[config.mk]
export PLATFORM = asap7
export DESIGN_NAME = alu_seq_core
export DESIGN_NICKNAME = d
export VERILOG_FILES = /design/src/rtl/alu_seq_pkg.sv /design/src/rtl/alu_seq_mul.sv /design/src/rtl/alu_seq_core.sv
export SDC_FILE = /design/constraint.sdc
export NUM_CORES = 1
export LEC_CHECK = 0
export BUFFER_PORTS_ARGS = -buffer_cell BUFx2_ASAP7_75t_R
export CAP_MARGIN = 20
export CELL_PAD_IN_SITES_DETAIL_PLACEMENT = 2
export CELL_PAD_IN_SITES_GLOBAL_PLACEMENT = 2
export CORE_UTILIZATION = 42
export CORNER = BC
export DETAILED_ROUTE_END_ITERATION = 12
export PLACE_DENSITY_LB_ADDON = 0.1
export REMOVE_ABC_BUFFERS = 1
export SETUP_SLACK_MARGIN = 15.0
export SLEW_MARGIN = 20
export SYNTH_ARGS = -nofsm -noshare
export SYNTH_HDL_FRONTEND = slang
export SYNTH_SLANG_ARGS = --single-unit
export TNS_END_PERCENT = 5
[constraint.sdc]
# times in ps, capacitances in fF
create_clock -name clk -period 704 [get_ports clk]
set_input_delay 105.6 -clock clk [delete_from_list [all_inputs] [get_ports clk]]
set_output_delay 105.6 -clock clk [all_outputs]
set_load 2 [all_outputs]
[src/rtl/alu_seq_pkg.sv]
// Shared opcode encodings and control-state type for the sequential ALU core.
package alu_seq_pkg;

    localparam logic [1:0] OP_ADD = 2'b00;
    localparam logic [1:0] OP_SUB = 2'b01;
    localparam logic [1:0] OP_MUL = 2'b10;
    localparam logic [1:0] OP_AVG = 2'b11;

    typedef enum logic [1:0] {
        IDLE = 2'b00,
        MUL  = 2'b01,
        DONE = 2'b10
    } state_t;

endpackage

[src/rtl/alu_seq_mul.sv]
// Iterative right-shifting shift-add multiplier: one multiplier bit per clock, WIDTH clocks per product.
// product/done present the accumulator value being written on the final iteration edge.
module alu_seq_mul #(
    parameter int WIDTH = 4
) (
    input  logic               clk,
    input  logic               rst_n,
    input  logic               start,
    input  logic [WIDTH-1:0]   a,
    input  logic [WIDTH-1:0]   b,
    output logic [2*WIDTH-1:0] product,
    output logic               done
);

    localparam int CNT_W = $clog2(WIDTH) + 1;

    logic [WIDTH-1:0]   mcand_r;
    logic [WIDTH-1:0]   mplier_r;
    logic [2*WIDTH-1:0] acc_r;
    logic [CNT_W-1:0]   cnt_r;
    logic [WIDTH:0]     upper_sum_s;
    logic [2*WIDTH-1:0] acc_nxt_s;

    // One iteration: conditional add into the upper half, then shift right with the carry.
    always_comb begin
        upper_sum_s = {1'b0, acc_r[2*WIDTH-1:WIDTH]};
        if (mplier_r[0]) begin
            upper_sum_s = {1'b0, acc_r[2*WIDTH-1:WIDTH]} + {1'b0, mcand_r};
        end else begin
            upper_sum_s = {1'b0, acc_r[2*WIDTH-1:WIDTH]};
        end
        acc_nxt_s = {upper_sum_s, acc_r[WIDTH-1:1]};
    end

    assign product = acc_nxt_s;
    assign done    = (cnt_r == CNT_W'(1));

    // Operand capture on start, then iterate until the counter drains.
    always_ff @(posedge clk or negedge rst_n) begin
        if (!rst_n) begin
            mcand_r  <= '0;
            mplier_r <= '0;
            acc_r    <= '0;
            cnt_r    <= '0;
        end else if (start) begin
            mcand_r  <= a;
            mplier_r <= b;
            acc_r    <= '0;
            cnt_r    <= CNT_W'(WIDTH);
        end else if (cnt_r != '0) begin
            acc_r    <= acc_nxt_s;
            mplier_r <= mplier_r >> 1;
            cnt_r    <= cnt_r - CNT_W'(1);
        end else begin
            acc_r    <= acc_r;
            mplier_r <= mplier_r;
            cnt_r    <= cnt_r;
        end
    end

endmodule

[src/rtl/alu_seq_core.sv]
// Handshaked sequential ALU: add / signed-magnitude sub / iterative mul / average, registered result.
// Optional ZF/OVF result flags are generated when ALU_SEQ_FLAGS_EN is defined.
module alu_seq_core
    import alu_seq_pkg::*;
#(
    parameter int WIDTH = 4
) (
    input  logic               clk,
    input  logic               rst_n,
    input  logic               in_valid,
    output logic               in_ready,
    input  logic [WIDTH-1:0]   a,
    input  logic [WIDTH-1:0]   b,
    input  logic [1:0]         op,
    output logic               out_valid,
    input  logic               out_ready,
    output logic [2*WIDTH-1:0] y,
    output logic               busy
`ifdef ALU_SEQ_FLAGS_EN
    ,
    output logic               zf,
    output logic               ovf
`endif
);

    state_t             state_r;
    state_t             state_nxt_s;
    logic               accept_s;
    logic               mul_start_s;
    logic               mul_done_s;
    logic [2*WIDTH-1:0] mul_product_s;
    logic               lt_s;
    logic [WIDTH-1:0]   add_x_s;
    logic [WIDTH-1:0]   add_y_s;
    logic               add_cin_s;
    logic [WIDTH:0]     sum_s;
    logic [2*WIDTH-1:0] res_s;
    logic               y_load_s;
    logic [2*WIDTH-1:0] y_nxt_s;
    logic [2*WIDTH-1:0] y_r;

    assign accept_s    = in_valid && (state_r == IDLE);
    assign mul_start_s = accept_s && (op == OP_MUL);
    assign in_ready    = (state_r == IDLE);
    assign out_valid   = (state_r == DONE);
    assign busy        = (state_r != IDLE);
    assign y           = y_r;

    alu_seq_mul #(.WIDTH(WIDTH)) u_mul (
        .clk     (clk),
        .rst_n   (rst_n),
        .start   (mul_start_s),
        .a       (a),
        .b       (b),
        .product (mul_product_s),
        .done    (mul_done_s)
    );

    // Shared W+1-bit adder; sub orders the operands so the difference is always a magnitude.
    always_comb begin
        lt_s      = (a < b);
        add_x_s   = a;
        add_y_s   = b;
        add_cin_s = 1'b0;
        if (op == OP_SUB) begin
            add_x_s   = lt_s ? b : a;
            add_y_s   = lt_s ? ~a : ~b;
            add_cin_s = 1'b1;
        end else begin
            add_x_s   = a;
            add_y_s   = b;
            add_cin_s = 1'b0;
        end
        sum_s = {1'b0, add_x_s} + {1'b0, add_y_s} + (WIDTH+1)'(add_cin_s);
    end

    // Result encoding for the single-cycle operations.
    always_comb begin
        res_s = '0;
        case (op)
            OP_ADD:  res_s = {{(WIDTH-1){1'b0}}, sum_s};
            OP_SUB:  res_s = {lt_s, {(WIDTH-1){1'b0}}, sum_s[WIDTH-1:0]};
            OP_AVG:  res_s = {sum_s[0], {(WIDTH-1){1'b0}}, sum_s[WIDTH:1]};
            default: res_s = '0;
        endcase
    end

    // Y is loaded at the accept edge for add/sub/avg, or on the final multiply iteration.
    always_comb begin
        y_load_s = 1'b0;
        y_nxt_s  = y_r;
        if (state_r == MUL && mul_done_s) begin
            y_load_s = 1'b1;
            y_nxt_s  = mul_product_s;
        end else if (accept_s && op != OP_MUL) begin
            y_load_s = 1'b1;
            y_nxt_s  = res_s;
        end else begin
            y_load_s = 1'b0;
            y_nxt_s  = y_r;
        end
    end

    // Control state transitions.
    always_comb begin
        state_nxt_s = state_r;
        case (state_r)
            IDLE: begin
                if (in_valid) begin
                    state_nxt_s = (op == OP_MUL) ? MUL : DONE;
                end else begin
                    state_nxt_s = IDLE;
                end
            end
            MUL: begin
                if (mul_done_s) begin
                    state_nxt_s = DONE;
                end else begin
                    state_nxt_s = MUL;
                end
            end
            DONE: begin
                if (out_ready) begin
                    state_nxt_s = IDLE;
                end else begin
                    state_nxt_s = DONE;
                end
            end
            default: state_nxt_s = IDLE;
        endcase
    end

    // State register.
    always_ff @(posedge clk or negedge rst_n) begin
        if (!rst_n) begin
            state_r <= IDLE;
        end else begin
            state_r <= state_nxt_s;
        end
    end

    // Result register; holds its value through backpressure and after the handshake.
    always_ff @(posedge clk or negedge rst_n) begin
        if (!rst_n) begin
            y_r <= '0;
        end else if (y_load_s) begin
            y_r <= y_nxt_s;
        end else begin
            y_r <= y_r;
        end
    end

`ifdef ALU_SEQ_FLAGS_EN
    logic zf_r;
    logic ovf_r;
    logic ovf_nxt_s;

    // Overflow exists only for an add carry or a multiply using the upper half.
    always_comb begin
        ovf_nxt_s = 1'b0;
        if (state_r == MUL) begin
            ovf_nxt_s = |mul_product_s[2*WIDTH-1:WIDTH];
        end else if (op == OP_ADD) begin
            ovf_nxt_s = sum_s[WIDTH];
        end else begin
            ovf_nxt_s = 1'b0;
        end
    end

    // Flags are captured on the same edge as Y.
    always_ff @(posedge clk or negedge rst_n) begin
        if (!rst_n) begin
            zf_r  <= 1'b0;
            ovf_r <= 1'b0;
        end else if (y_load_s) begin
            zf_r  <= (y_nxt_s == '0);
            ovf_r <= ovf_nxt_s;
        end else begin
            zf_r  <= zf_r;
            ovf_r <= ovf_r;
        end
    end

    assign zf  = zf_r;
    assign ovf = ovf_r;
`endif

endmodule

After elaboration in Yosys (flattened, before gate mapping)
Index checks and enable logic that the tools add are counted.

cells by class
  add/sub/neg operators = 4
  $lt $le $gt $ge = 1
  eq/ne operators = 7
  muxes and demuxes = 22
  bitwise logic cells = 2
  reduce and logical (&&, ||, !) cells = 11

operators with widths
  cell                 count
  $mux 8               4
  $mux 4               6
  $pmux 8 s3           1
  $add 4x4->5          2
  $mux 2               4
  $not 4->4            2
  $eq 2x2->1 const B   3
  $mux 3               2
  $pmux 2 s3           1
  $reduce_bool 2->1    3
  $add 5x1->5          1
  $mux 5               1
  $eq 2x1->1 const B   2
  $logic_and 1x1->1    4
  $logic_not 2->1      2
  $lt 4x4->1           1
  $eq 3x1->1 const B   1
  $mux 1               3
  $reduce_bool 3->1    1
  $sub 3x1->3 const B  1
  $ne 2x2->1 const B   1
  $reduce_and 2->1     1

word-level totals
  bits in registers = 29
  bits of input ports = 14
  output and inout port bits = 11
  word-level logic and storage cells = 53

Depth between registers and ports, before layout
Gate-level depths: netlist of run 1.

  depth in word-level cells = 8
  gate-level depth with buffers = 12
  depth with buffers taken out = 11

By module
Synthesis of run 1 repeated with hierarchy kept, for this count alone.

second synthesis, totals
  cells, all modules = 257
  area total of the unflattened synthesis = 32.936 um2

by module, submodules not included
  module        times used  cells each  area each (um2)  seq. area each (um2)
  alu_seq_core  1           147         17.744           3.791
  alu_seq_mul   1           110         15.192           6.823

Worst setup path after synthesis of run 1
Ideal clock, no wire load.

  path kind = input-to-reg
  start = input port a[2]
  end = register y_r[0] (netlist: y[0])
  library setup time = 5.4 ps
  arrival time = 346.8 ps
  required time = 698.6 ps
  slack = 351.9 ps
  stages = 11
  buffers on the path = 1
  cell sequence = BUFx3 > XNOR2x1 > OA211x2 > AO21x2 > OA211x2 > AOI21x1 > FAx1 > AO21x1 > OA211x2 > OR3x1 > OA21x2

between the ends
  cells in the longest elaborated chain, start to end = 8
  elaborated cells on any way between the ends = 10
  classes of those cells = 2 x add/sub; 1 x order compare; 7 x mux

RTL lines
  what                              RTL line                                source
  from (decl)                       alu_seq_core.sv:12                      input logic [WIDTH-1:0] a,
  $lt 4x4->1 *                      alu_seq_core.sv:61                      lt_s = (a < b);
  $mux 4, on equally long branches  alu_seq_core.sv:66, alu_seq_core.sv:67
  $mux 4                            alu_seq_core.sv:65                      if (op == OP_SUB) begin
  $add 4x4->5 *                     alu_seq_core.sv:74                      sum_s = {1'b0, add_x_s} + {1'b0, add_y_s} + (WIDTH+1)'(add_cin_s);
  $add 5x1->5 *                     alu_seq_core.sv:74
  $pmux 8 s3 *                      alu_seq_core.sv:80                      case (op)
  $mux 8 *                          alu_seq_core.sv:95                      end else if (accept_s && op != OP_MUL) begin
  $mux 8 *                          alu_seq_core.sv:92                      if (state_r == MUL && mul_done_s) begin
  to (signal assigned)              alu_seq_core.sv:147                     y_r <= y_nxt_s;
  to (signal assigned)              alu_seq_core.sv:149                     y_r <= y_r;
  to (decl)                         alu_seq_core.sv:40                      logic [2*WIDTH-1:0] y_r;

Every way passes the cells marked *; elsewhere a longest branch is shown, timed or not. The select of a mux whose other input is x is not followed.
A chain may end at the register's enable or synchronous reset.

Worst setup path in the final report of run 1
  start = input port a[3]
  end = register y_r[0] (netlist: y[0])

Same word-level chain as after synthesis.

==> results.py, run 1 <==
metrics = {
    "floorplanning": {
        "die_y_microns": 10.3,
        "ios": 25,
        "die_w_microns": 10.3,
        "die_area_sq_um": 107,
        "core_area_sq_um": 66.9,
        "initial_core_util_pct": 43.7,
        "row_count": 30,
    },
    "routing": {
        "vias": 2186,
        "wl_per_cell_microns": 1.91,
        "m4_wirelength_microns": 34,
        "m2_length_microns": 245,
        "viasPerCell": 6.66,
        "route.detailed.drc": 0,
        "dr.pass1.iters": 4,
        "ant_nets": 0,
        "drt-total-wl_microns": 625,
        "m3_wirelength_microns": 325,
        "drtIter0Drc": 40,
    },
    "setup_path": {
        "reg2reg_to": "u_mul.mplier_r[0]",
        "worstPathArrival_ps": 372,
        "crit_type": "primary input to flop",
        "start_kind": "primary input",
        "critical_path_required_ps": 742,
        "path_cells": "BUFx2 > XOR2x2 > INVx1 > OA211x2 > AO21x2 > OA211x2 > AOI21x1 > FAx1 > AO21x1 > OA211x2 > OR3x1 > OA21x2",
        "crit_fanout": 6,
        "end_kind": "flop",
        "path_common_cell": "OA211x2",
        "rr_worst_depth": 5,
        "rrSetupSlack_ps": 440,
        "r2r-start": "state_r[0]",
        "critPathMaxStageDelay_ps": 40,
        "crit_path_top_delay_cell": "FAx1",
    },
    "clocking": {
        "cts_setup_buffers": 0,
        "clk_path_buf_depth": 2,
        "cts-root-buf": "BUFx2",
        "clock_latency_ps": 40,
        "clock-sinks": 28,
        "ctsHoldBuffers": 0,
        "clk_pin_slew_ps": 37,
        "ctsResizeCount": 0,
        "cts_max_level": 1,
        "cts_tree": "done",
        "numCtsBuffers": 3,
    },
    "logic_synthesis": {
        "ys_seq_area_share_pct": 36.3,
        "async_flop_share_pct": 100,
        "yosysWarnings": 1,
        "syn_area_per_cell_sq_um": 0.129,
        "synthFlopType": "DFFASRHQNx1",
        "yosys.area.top_type": "DFFASRHQNx1",
        "ys_top_cells_by_area": "DFFASRHQNx1 36%, INVx1 5.5%, AO21x1 5.1%",
        "syn-instance-count": 226,
        "synth-seq-cells": 28,
        "synth_top_area_share_pct": 36.3,
        "synth_area_sq_um": 29.2,
        "synth.distinct_cells": 35,
    },
    "sta": {
        "finalCritPeriodShare_pct": 47.5,
        "finalMaxSlewViolations": 0,
        "setup-violations-final": 0,
        "max_freq_ghz": 2.99,
        "period_needed_ps": 334,
        "worstMarginPinSlew_ps": 115,
        "hold_viol": 0,
        "fin_worst_skew_ps": 4.02,
        "rsz0062_at_grt": "no",
        "setup_tns_ps": 0,
        "relSlewSlack_pct": 63.9,
    },
    "global_routing": {
        "first_global_vias": 2124,
        "overflow": 0,
        "grt_start_max_net_pins": 29,
        "grt.total_usage_pct": 7.60,
        "grt_pass1_wl_microns": 1060,
    },
    "hold_path": {
        "hold_start": "u_mul.mplier_r[3]",
        "worstHoldPathType": "flop to flop",
        "whs_path_depth": 1,
        "worst_hold_path.endpoint": "u_mul.mplier_r[3]",
    },
    "power": {
        "power_per_cell_area_nw_per_um2": 9820,
        "ir_worst_vdd_v": 0.00142,
        "leakage_nw": 16.1,
    },
    "placed_design": {
        "place_congestion": 0.548,
        "dp_cells": 324,
        "dp_hpwl_microns": 481,
        "portBuffers": 24,
    },
    "final_layout": {
        "drive_above_1_share_pct": 27.2,
        "final_nets": 287,
        "area_growth_syn_to_layout_pct": 13.4,
        "final_cells": 328,
        "n_antenna_cell": 0,
        "nFillCells": 481,
        "fin_util_pct": 49.5,
    },
    "outcome": {
        "status": "finished clean",
    },
    "flow_run": {
        "maxCapViolations": 0,
    },
}
[worst max-delay path, delay by kind of cell]
family	cells	cell delay, ps
xor+xnor	1	30
fa+ha+maj	1	40
buf+inv	2	24
simple gates	1	21
compound gates	7	151
[layout by cell type (no fill, tap or decap), types with 2 or more instances in the layout]
| master | synthesis | layout |
|---|---|---|
| AND2x2 | 10 | 10 |
| AND3x1 | 6 | 6 |
| AND4x1 | 6 | 6 |
| AO21x1 | 17 | 17 |
| AO221x1 | 3 | 3 |
| AO32x1 | 3 | 3 |
| AOI211x1 | 2 | 2 |
| AOI21x1 | 6 | 6 |
| BUFx2 | 9 | 27 |
| DFFASRHQNx1 | 28 | 28 |
| FAx1 | 4 | 4 |
| INVx1 | 37 | 37 |
| INVx3 | 1 | 2 |
| NAND2x1 | 11 | 11 |
| NOR2x1 | 12 | 12 |
| OA211x2 | 9 | 9 |
| OA21x2 | 8 | 8 |
| OAI21x1 | 8 | 8 |
| OAI22x1 | 4 | 4 |
| OR2x2 | 5 | 5 |
| OR3x1 | 12 | 12 |
| OR4x1 | 3 | 3 |
| OR5x1 | 2 | 2 |
| TIEHIx1 | 1 | 28 |
| XNOR2x1 | 2 | 2 |
| XNOR2x2 | 4 | 4 |
| XOR2x2 | 3 | 3 |
[area by class of cell]
| cell class | instances | area (sq um) | area share, % |
|---|---|---|---|
| clock buffers | 3 | 0.219 | 0.660 |
| clock inverters | 1 | 0.0729 | 0.220 |
| inverters | 39 | 1.75 | 5.28 |
| multi-input cells | 145 | 15.7 | 47.5 |
| flip-flops and latches | 28 | 10.6 | 32.0 |
| well taps | 60 | 1.75 | 5.28 |
| tie cells | 28 | 1.22 | 3.70 |
| repair buffers | 24 | 1.75 | 5.28 |
[per-stage QoR]
stage          hold slack (ps)  power, mW  setup slack, ps  instance area [sq um]
6_report                  38.2      0.325              370                   33.1
5_1_grt                   39.7      0.340              365                   33.1
4_1_cts                   38.5      0.328              372                   33.1
3_5_place_dp              38.6      0.302              327                   32.8
3_3_place_gp              38.2      0.300              333                   32.8
2_1_floorplan             36.9      0.266              361                   29.3
[worst max-delay path by stage]
stage,startpoint,to,slack (ps)
floorplan,b[3],y[0],361
global placement,a[3],y[0],333
detailed placement,a[3],y[0],327
CTS,a[3],y[0],372
global route,a[3],y[0],365
finish,a[3],y[0],370
[cell usage after synthesis (2+ instances only)]
cell type,number
FAx1,4
AND2x2,10
AO21x1,17
OR4x1,3
AO221x1,3
OR2x2,5
OR3x1,12
BUFx3,3
OAI21x1,8
BUFx2,9
OA211x2,9
OAI22x1,4
XNOR2x2,4
OA21x2,8
AOI21x1,6
OR5x1,2
XNOR2x1,2
AO32x1,3
INVx1,37
NOR2x1,12
AOI211x1,2
AND3x1,6
AND4x1,6
DFFASRHQNx1,28
XOR2x2,3
NAND2x1,11
[cells by family (layout without fill, tap and decap cells)]
logic type      after synthesis  after routing  share of synthesized area [%]
simple gates                 68             68                           21.2
other cells                   1             28                          0.150
compound gates               63             63                           24.4
flops                        28             28                           36.3
xor+xnor                      9              9                           5.04
buf+inv                      52             67                           9.63
fa+ha+maj                     5              5                           3.24
[power by group]
group          total, mW  switching [mW]  internal, mW
Combinational      0.184          0.0970        0.0873
Clock             0.0260          0.0192       0.00677
Sequential         0.115          0.0214        0.0936
[flip-flops by register name, indices dropped and copies added (netlist names)]
name	count
state_r	2
u_mul.cnt_r	3
u_mul.mplier_r	4
y	8
u_mul.acc_r	7
u_mul.mcand_r	4
[routing by layer]
layer,GRT usage [%],part of all wire [%]
M2,16.5,39
M3,16.4,52
M4,1.57,5.4
M5,2.18,3.0
M6,0,0
M7,0,0
(Power assumes the default switching activity.)
==> run 2, diff against run 1 <==
--- a/config.mk
+++ b/config.mk
@@ -5,11 +5,12 @@
 export SDC_FILE = /design/constraint.sdc
 export NUM_CORES = 1
 export LEC_CHECK = 0
+export ABC_AREA = 1
 export BUFFER_PORTS_ARGS = -buffer_cell BUFx2_ASAP7_75t_R
 export CAP_MARGIN = 20
 export CELL_PAD_IN_SITES_DETAIL_PLACEMENT = 2
 export CELL_PAD_IN_SITES_GLOBAL_PLACEMENT = 2
-export CORE_UTILIZATION = 42
+export CORE_UTILIZATION = 35
 export CORNER = BC
 export DETAILED_ROUTE_END_ITERATION = 12
 export PLACE_DENSITY_LB_ADDON = 0.1
==> constraint.sdc (replaced) <==
# times in ps, capacitances in fF
create_clock -name clk -period 299 [get_ports clk]
set_input_delay 44.85 -clock clk [delete_from_list [all_inputs] [get_ports clk]]
set_output_delay 44.85 -clock clk [all_outputs]
set_load 2 [all_outputs]
==> run 2 against run 1 <==
Effect of this change: clock power increased by 130%; utilization decreased by 7.3 points; sequential power increased by 110%; die area increased by 21%; clock-buffer cell count unchanged; sequential share of layout area decreased by 2.7 points; routed wire length decreased by 1.9%; combinational power increased by 110%; global-route usage decreased by 1.4 points; via count decreased by 4.4%; synthesized area increased by 5.7%; highest routed layer unchanged.
==> results.py, run 2 <==
metrics = {
    "logic_synthesis": {
        "netlist_top_cells_count": "49 x INVx1, 33 x NOR2x1, 28 x DFFASRHQNx1",
        "ys_top_cells_by_area": "DFFASRHQNx1 34%, NOR2x1 9.3%, AO21x1 7.4%",
        "synth_compound_area_share_pct": 26.4,
        "synth_top_area_share_pct": 34.4,
        "ys_seq_area_share_pct": 34.4,
        "synth-xor-area-share_pct": 4.30,
        "synth-simple-area-share_pct": 22.6,
        "synth_area_sq_um": 30.9,
        "async_flop_share_pct": 100,
        "post-synth-top-count-cell": "INVx1",
        "synth.distinct_cells": 30,
        "yosysWarnings": 1,
        "synth-seq-cells": 28,
        "synthFlopType": "DFFASRHQNx1",
        "syn-instance-count": 250,
        "synth_fa_ha_area_share_pct": 2.64,
        "yosys.area.top_type": "DFFASRHQNx1",
        "syn_area_per_cell_sq_um": 0.124,
        "synth_comb_area_leader": "compound AO/OA/AOI/OAI gates",
    },
    "clocking": {
        "cts_tree": "done",
        "clock-sinks": 28,
        "ctsResizeCount": 0,
        "ctsHoldBuffers": 0,
        "clk_path_buf_depth": 2,
        "cts_max_level": 1,
        "clk_pin_slew_ps": 38,
        "numCtsBuffers": 3,
        "cts-root-buf": "BUFx2",
        "cts_setup_buffers": 0,
        "clock_latency_ps": 40,
    },
    "setup_path": {
        "start_kind": "flop",
        "critPathMaxStageDelay_ps": 59,
        "crit_path_top_delay_cell": "DFFASRHQNx1",
        "worstPathArrival_ps": 287,
        "path_cells": "AND3x1 > INVx1 > NOR2x1 > INVx1 > AND3x1 > INVx1 > AND3x1 > AO21x1",
        "end_kind": "flop",
        "critical_path_required_ps": 326,
        "crit_type": "flop to flop",
        "crit_fanout": 15,
    },
    "floorplanning": {
        "core_area_sq_um": 85.8,
        "die_area_sq_um": 130,
        "row_count": 34,
        "die_w_microns": 11.4,
        "die_y_microns": 11.4,
        "initial_core_util_pct": 36.0,
        "ios": 25,
    },
    "placed_design": {
        "portBuffers": 24,
        "dp_hpwl_microns": 508,
        "place_congestion": 0.514,
    },
    "global_routing": {
        "first_global_vias": 2217,
        "grt_pass1_wl_microns": 1030,
        "grt.total_usage_pct": 6.25,
        "overflow": 0,
        "grt_start_max_net_pins": 29,
    },
    "sta": {
        "hold_viol": 0,
        "setup_tns_ps": 0,
        "max_freq_ghz": 3.85,
        "period_needed_ps": 259,
        "setup-violations-final": 0,
        "fin_worst_skew_ps": 5.29,
        "worstMarginPinSlew_ps": 92.0,
        "rsz0062_at_grt": "no",
        "finalMaxSlewViolations": 0,
        "relSlewSlack_pct": 71.2,
        "finalCritPeriodShare_pct": 86.8,
    },
    "routing": {
        "drtIter0Drc": 30,
        "dr.pass1.iters": 2,
        "vias": 2089,
        "drt-total-wl_microns": 613,
        "m3_wirelength_microns": 317,
        "m2_length_microns": 257,
        "route.detailed.drc": 0,
        "ant_nets": 0,
        "viasPerCell": 5.59,
        "wl_per_cell_microns": 1.64,
        "m4_wirelength_microns": 25,
    },
    "final_layout": {
        "fin_util_pct": 42.2,
        "area_growth_syn_to_layout_pct": 17.2,
        "final_cell_mix": "49 x INVx1, 33 x NOR2x1, 28 x DFFASRHQNx1, 28 x TIEHIx1, 27 x BUFx2",
        "final_nets": 325,
        "layout_commonest_cell": "INVx1",
        "n_antenna_cell": 0,
        "drive_above_1_share_pct": 20.6,
        "largest_register_ffs": 8,
    },
    "power": {
        "leakage_nw": 17.3,
        "power_mw": 0.675,
        "ir_worst_vdd_v": 0.00318,
        "power_per_cell_area_nw_per_um2": 18700,
    },
    "hold_path": {
        "worstHoldPathType": "primary input to asynchronous set/reset pin",
    },
    "outcome": {
        "status": "finished clean",
    },
    "flow_run": {
        "maxCapViolations": 0,
    },
}
-- run 2: worst max-delay path: cells and delay by family (launching register included) --
family / cells / cell delay (ps)
buffers and inverters: 3 / 74
AND/OR/NAND/NOR: 4 / 99
AO/OA/AOI/OAI: 1 / 12
flip-flops: 1 / 59
-- run 2: routing by layer --
layer  vias up  share of wire, %  track usage (%)
M6           0                 0                0
M4           9               4.1             1.25
M1         861                 -                -
M2        1176                42             13.8
M3          43                52             13.8
M7           -                 0                0
M5           0               2.0             1.23
-- run 2: power by group --
group | internal (mW) | switching (mW) | total, mW
clock | 0.0159 | 0.0446 | 0.0605
combinational | 0.165 | 0.212 | 0.378
sequential | 0.195 | 0.0421 | 0.237
total | 0.376 | 0.299 | 0.675
-- run 2: logic make-up after synthesis --
family                     Yosys count
AOI/OAI and AO/OA                   75
xor gates and xnor gates             8
adders and majority gates            4
DFF                                 28
and+or+nand+nor                     74
buffers and inverters               60
other                                1
-- run 2: path summary, 6_finish.rpt --
| check | startpoint | to | slack (ps) | cells past startpoint |
|---|---|---|---|---|
| max | state_r[1] | u_mul.acc_r[6] | 40 | 8 |
| max reg2reg | state_r[1] | u_mul.acc_r[6] | 40 | 8 |
| min | rst_n | u_mul.cnt_r[0] | 13 | 1 |
| max in group asynchronous | rst_n | y[2] | 263 | 1 |
| min reg2reg | y[1] | y[1] | 41 | 1 |
| min in group clk | out_ready | state_r[1] | 19 | 3 |
-- run 2: per-stage QoR --
stage               area, sq um  hold WS, ps  worst slack, ps  std cells
finish                     36.2         13.2             39.6        374
global route               36.2         14.7             26.8        374
CTS                        36.2         13.9             38.7        374
detailed placement         35.9         40.4             9.42        370
global placement           35.9         39.6             12.3        370
floorplan                  31.6         27.9             3.42        271
-- run 2: cell type report --
type | count | area, sq um
clock buffer | 3 | 0.219
tap | 68 | 1.98
inverter | 54 | 2.45
timing repair buffer | 31 | 2.36
fill | 580 | 49.6
tie | 28 | 1.22
multi-input combinational | 161 | 17.3
clock inverter | 1 | 0.0729
sequential | 28 | 10.6
==> run 3, diff against run 2 <==
--- a/config.mk
+++ b/config.mk
@@ -12,6 +12,7 @@
 export CELL_PAD_IN_SITES_GLOBAL_PLACEMENT = 2
 export CORE_UTILIZATION = 35
 export CORNER = BC
+export CTS_BUF_LIST = BUFx16f_ASAP7_75t_R
 export DETAILED_ROUTE_END_ITERATION = 12
 export PLACE_DENSITY_LB_ADDON = 0.1
 export REMOVE_ABC_BUFFERS = 1
==> run 3 against run 2 <==
Effect of this change: power up 13%; largest power group unchanged; first-iteration DRC count down 6.7%; sequential share of layout area down 0.59 points; cell area up 2.1%; clock skew down 2.1 ps; critical path type is now primary input to flop; combinational power about the same.
==> results.py, run 3 (synthesized netlist as in run 2, its figures left out) <==
metrics = {
    "final_layout": {
        "final_cells": 374,
        "area_growth_syn_to_layout_pct": 19.6,
        "final_cell_mix": "49 x INVx1, 33 x NOR2x1, 28 x DFFASRHQNx1, 28 x TIEHIx1, 26 x AO21x1",
        "layout_commonest_cell": "INVx1",
        "n_antenna_cell": 0,
        "largest_register_ffs": 8,
        "multiInputGateArea_sq_um": 17.3,
        "nFillCells": 580,
        "final_nets": 325,
        "fin_area_sq_um": 36.9,
        "seq_area_sq_um": 10.6,
        "drive_above_1_share_pct": 20.6,
    },
    "setup_path": {
        "crit_start": "a[1]",
        "start_kind": "primary input",
        "end_kind": "flop",
        "critical_path_required_ps": 314,
        "crit_type": "primary input to flop",
        "crit_fanout": 7,
        "r2r-start": "state_r[1]",
        "worstPathArrival_ps": 272,
        "rr_worst_depth": 8,
    },
    "power": {
        "p_switching_mw": 0.308,
        "power_mw": 0.764,
        "swShare_pct": 40.3,
        "leakage_nw": 18.1,
        "power_per_cell_area_nw_per_um2": 20700,
        "cell_internal_pwr_mw": 0.456,
        "p_seq_share_pct": 31.3,
        "combPwrFrac_pct": 49.5,
        "ir_worst_vdd_v": 0.00354,
        "power_frac_clock_pct": 19.2,
    },
    "sta": {
        "max_freq_ghz": 3.89,
        "setup_tns_ps": 0,
        "period_needed_ps": 257,
        "setup-violations-final": 0,
        "hold_viol": 0,
        "relSlewSlack_pct": 71.1,
        "finalMaxSlewViolations": 0,
        "rsz0062_at_grt": "no",
        "fin_worst_skew_ps": 3.17,
        "worstMarginPinSlew_ps": 92.4,
        "finalCritPeriodShare_pct": 86.0,
    },
    "global_routing": {
        "first_global_vias": 2216,
        "grt.total_usage_pct": 6.37,
        "overflow": 0,
        "grt_start_max_net_pins": 29,
        "grt_pass1_wl_microns": 1040,
    },
    "routing": {
        "drtIter0Drc": 28,
        "dr.pass1.iters": 2,
        "wl_per_cell_microns": 1.66,
        "m3_wirelength_microns": 321,
        "m2_length_microns": 257,
        "dr.max_layer_used": "M5",
        "viasPerCell": 5.58,
        "route.detailed.drc": 0,
        "vias": 2086,
        "drt-total-wl_microns": 619,
        "m4_wirelength_microns": 25,
        "ant_nets": 0,
    },
    "floorplanning": {
        "core_area_sq_um": 85.8,
        "row_count": 34,
        "initial_core_util_pct": 36.0,
        "die_y_microns": 11.4,
        "die_area_sq_um": 130,
        "die_w_microns": 11.4,
        "ios": 25,
    },
    "flow_run": {
        "maxCapViolations": 0,
    },
    "clocking": {
        "ctsResizeCount": 0,
        "cts_setup_buffers": 0,
        "clk_pin_slew_ps": 11,
        "clk_path_buf_depth": 2,
        "numCtsBuffers": 3,
        "cts-root-buf": "BUFx16f",
        "cts_tree": "done",
        "clock_latency_ps": 31,
        "cts_max_level": 1,
        "ctsHoldBuffers": 0,
        "clock-sinks": 28,
    },
    "placed_design": {
        "dpl-instance-area_sq_um": 35.9,
        "portBuffers": 24,
        "dp_cells": 370,
        "dp_hpwl_microns": 508,
        "place_congestion": 0.514,
    },
    "hold_path": {
        "worstHoldPathType": "primary input to asynchronous set/reset pin",
    },
    "outcome": {
        "status": "finished clean",
    },
}
==> run 3: cell types whose count changed in the layout (fill, tap and decap cells not counted) <==
cell     change
BUFx2        -3
BUFx16f      +3
==> run 3: area by class of cell <==
type | count | area share, %
multi-input combinational | 161 | 46.7
clock buffer | 3 | 2.61
tie | 28 | 3.32
clock inverter | 1 | 0.197
inverter | 54 | 6.63
tap | 68 | 5.37
sequential | 28 | 28.7
timing repair buffer | 31 | 6.40
==> run 3: power by group through the flow <==
stage	Clock [mW]	Combinational, mW	Sequential (mW)
2_1_floorplan	0	0.308	0.236
3_3_place_gp	0	0.379	0.241
3_5_place_dp	0	0.382	0.242
4_1_cts	0.149	0.383	0.240
5_1_grt	0.152	0.400	0.243
6_report	0.147	0.378	0.239
==> run 3: critical path, cell delays in order <==
cell and delay [ps]:
BUFx2 16, INVx1 13, NOR2x1 10, AOI21x1 13
INVx1 9, AOI21x1 31, NOR2x2 15, INVx1 10
AOI21x1 14, NAND2x2 16, NAND2x2 11, INVx2 7
AOI21x1 9, XOR2x1 21, NOR2x1 10, NOR2x1 9
OAI21x1 9
==> run 3: per-layer routing <==
metal	global-route usage (%)	up-vias
M1	-	861
M2	13.8	1175
M3	13.9	38
M4	1.34	12
M5	1.62	0
M6	0	0
M7	0	-
==> run 3: worst paths after layout <==
kind | endpoint | slack, ps
setup reg to reg | u_mul.acc_r[3] | 42
hold / removal | u_mul.cnt_r[0] | 29
max in group asynchronous | u_mul.mcand_r[0] | 252
hold reg to reg | y[1] | 40
min in group clk | state_r[1] | 32
setup / recovery | y[2] | 42
==> run 3: through the flow <==
| stage | hold WS [ps] | util [%] | worst slack, ps |
|---|---|---|---|
| 3_5_place_dp | 40.4 | 41.9 | 9.42 |
| 2_1_floorplan | 27.9 | - | 3.42 |
| 6_report | 28.5 | 43.1 | 41.8 |
| 3_3_place_gp | 39.6 | 41.9 | 12.3 |
| 4_1_cts | 30.1 | 43.1 | 40.1 |
| 5_1_grt | 32.1 | 43.1 | 28.0 |
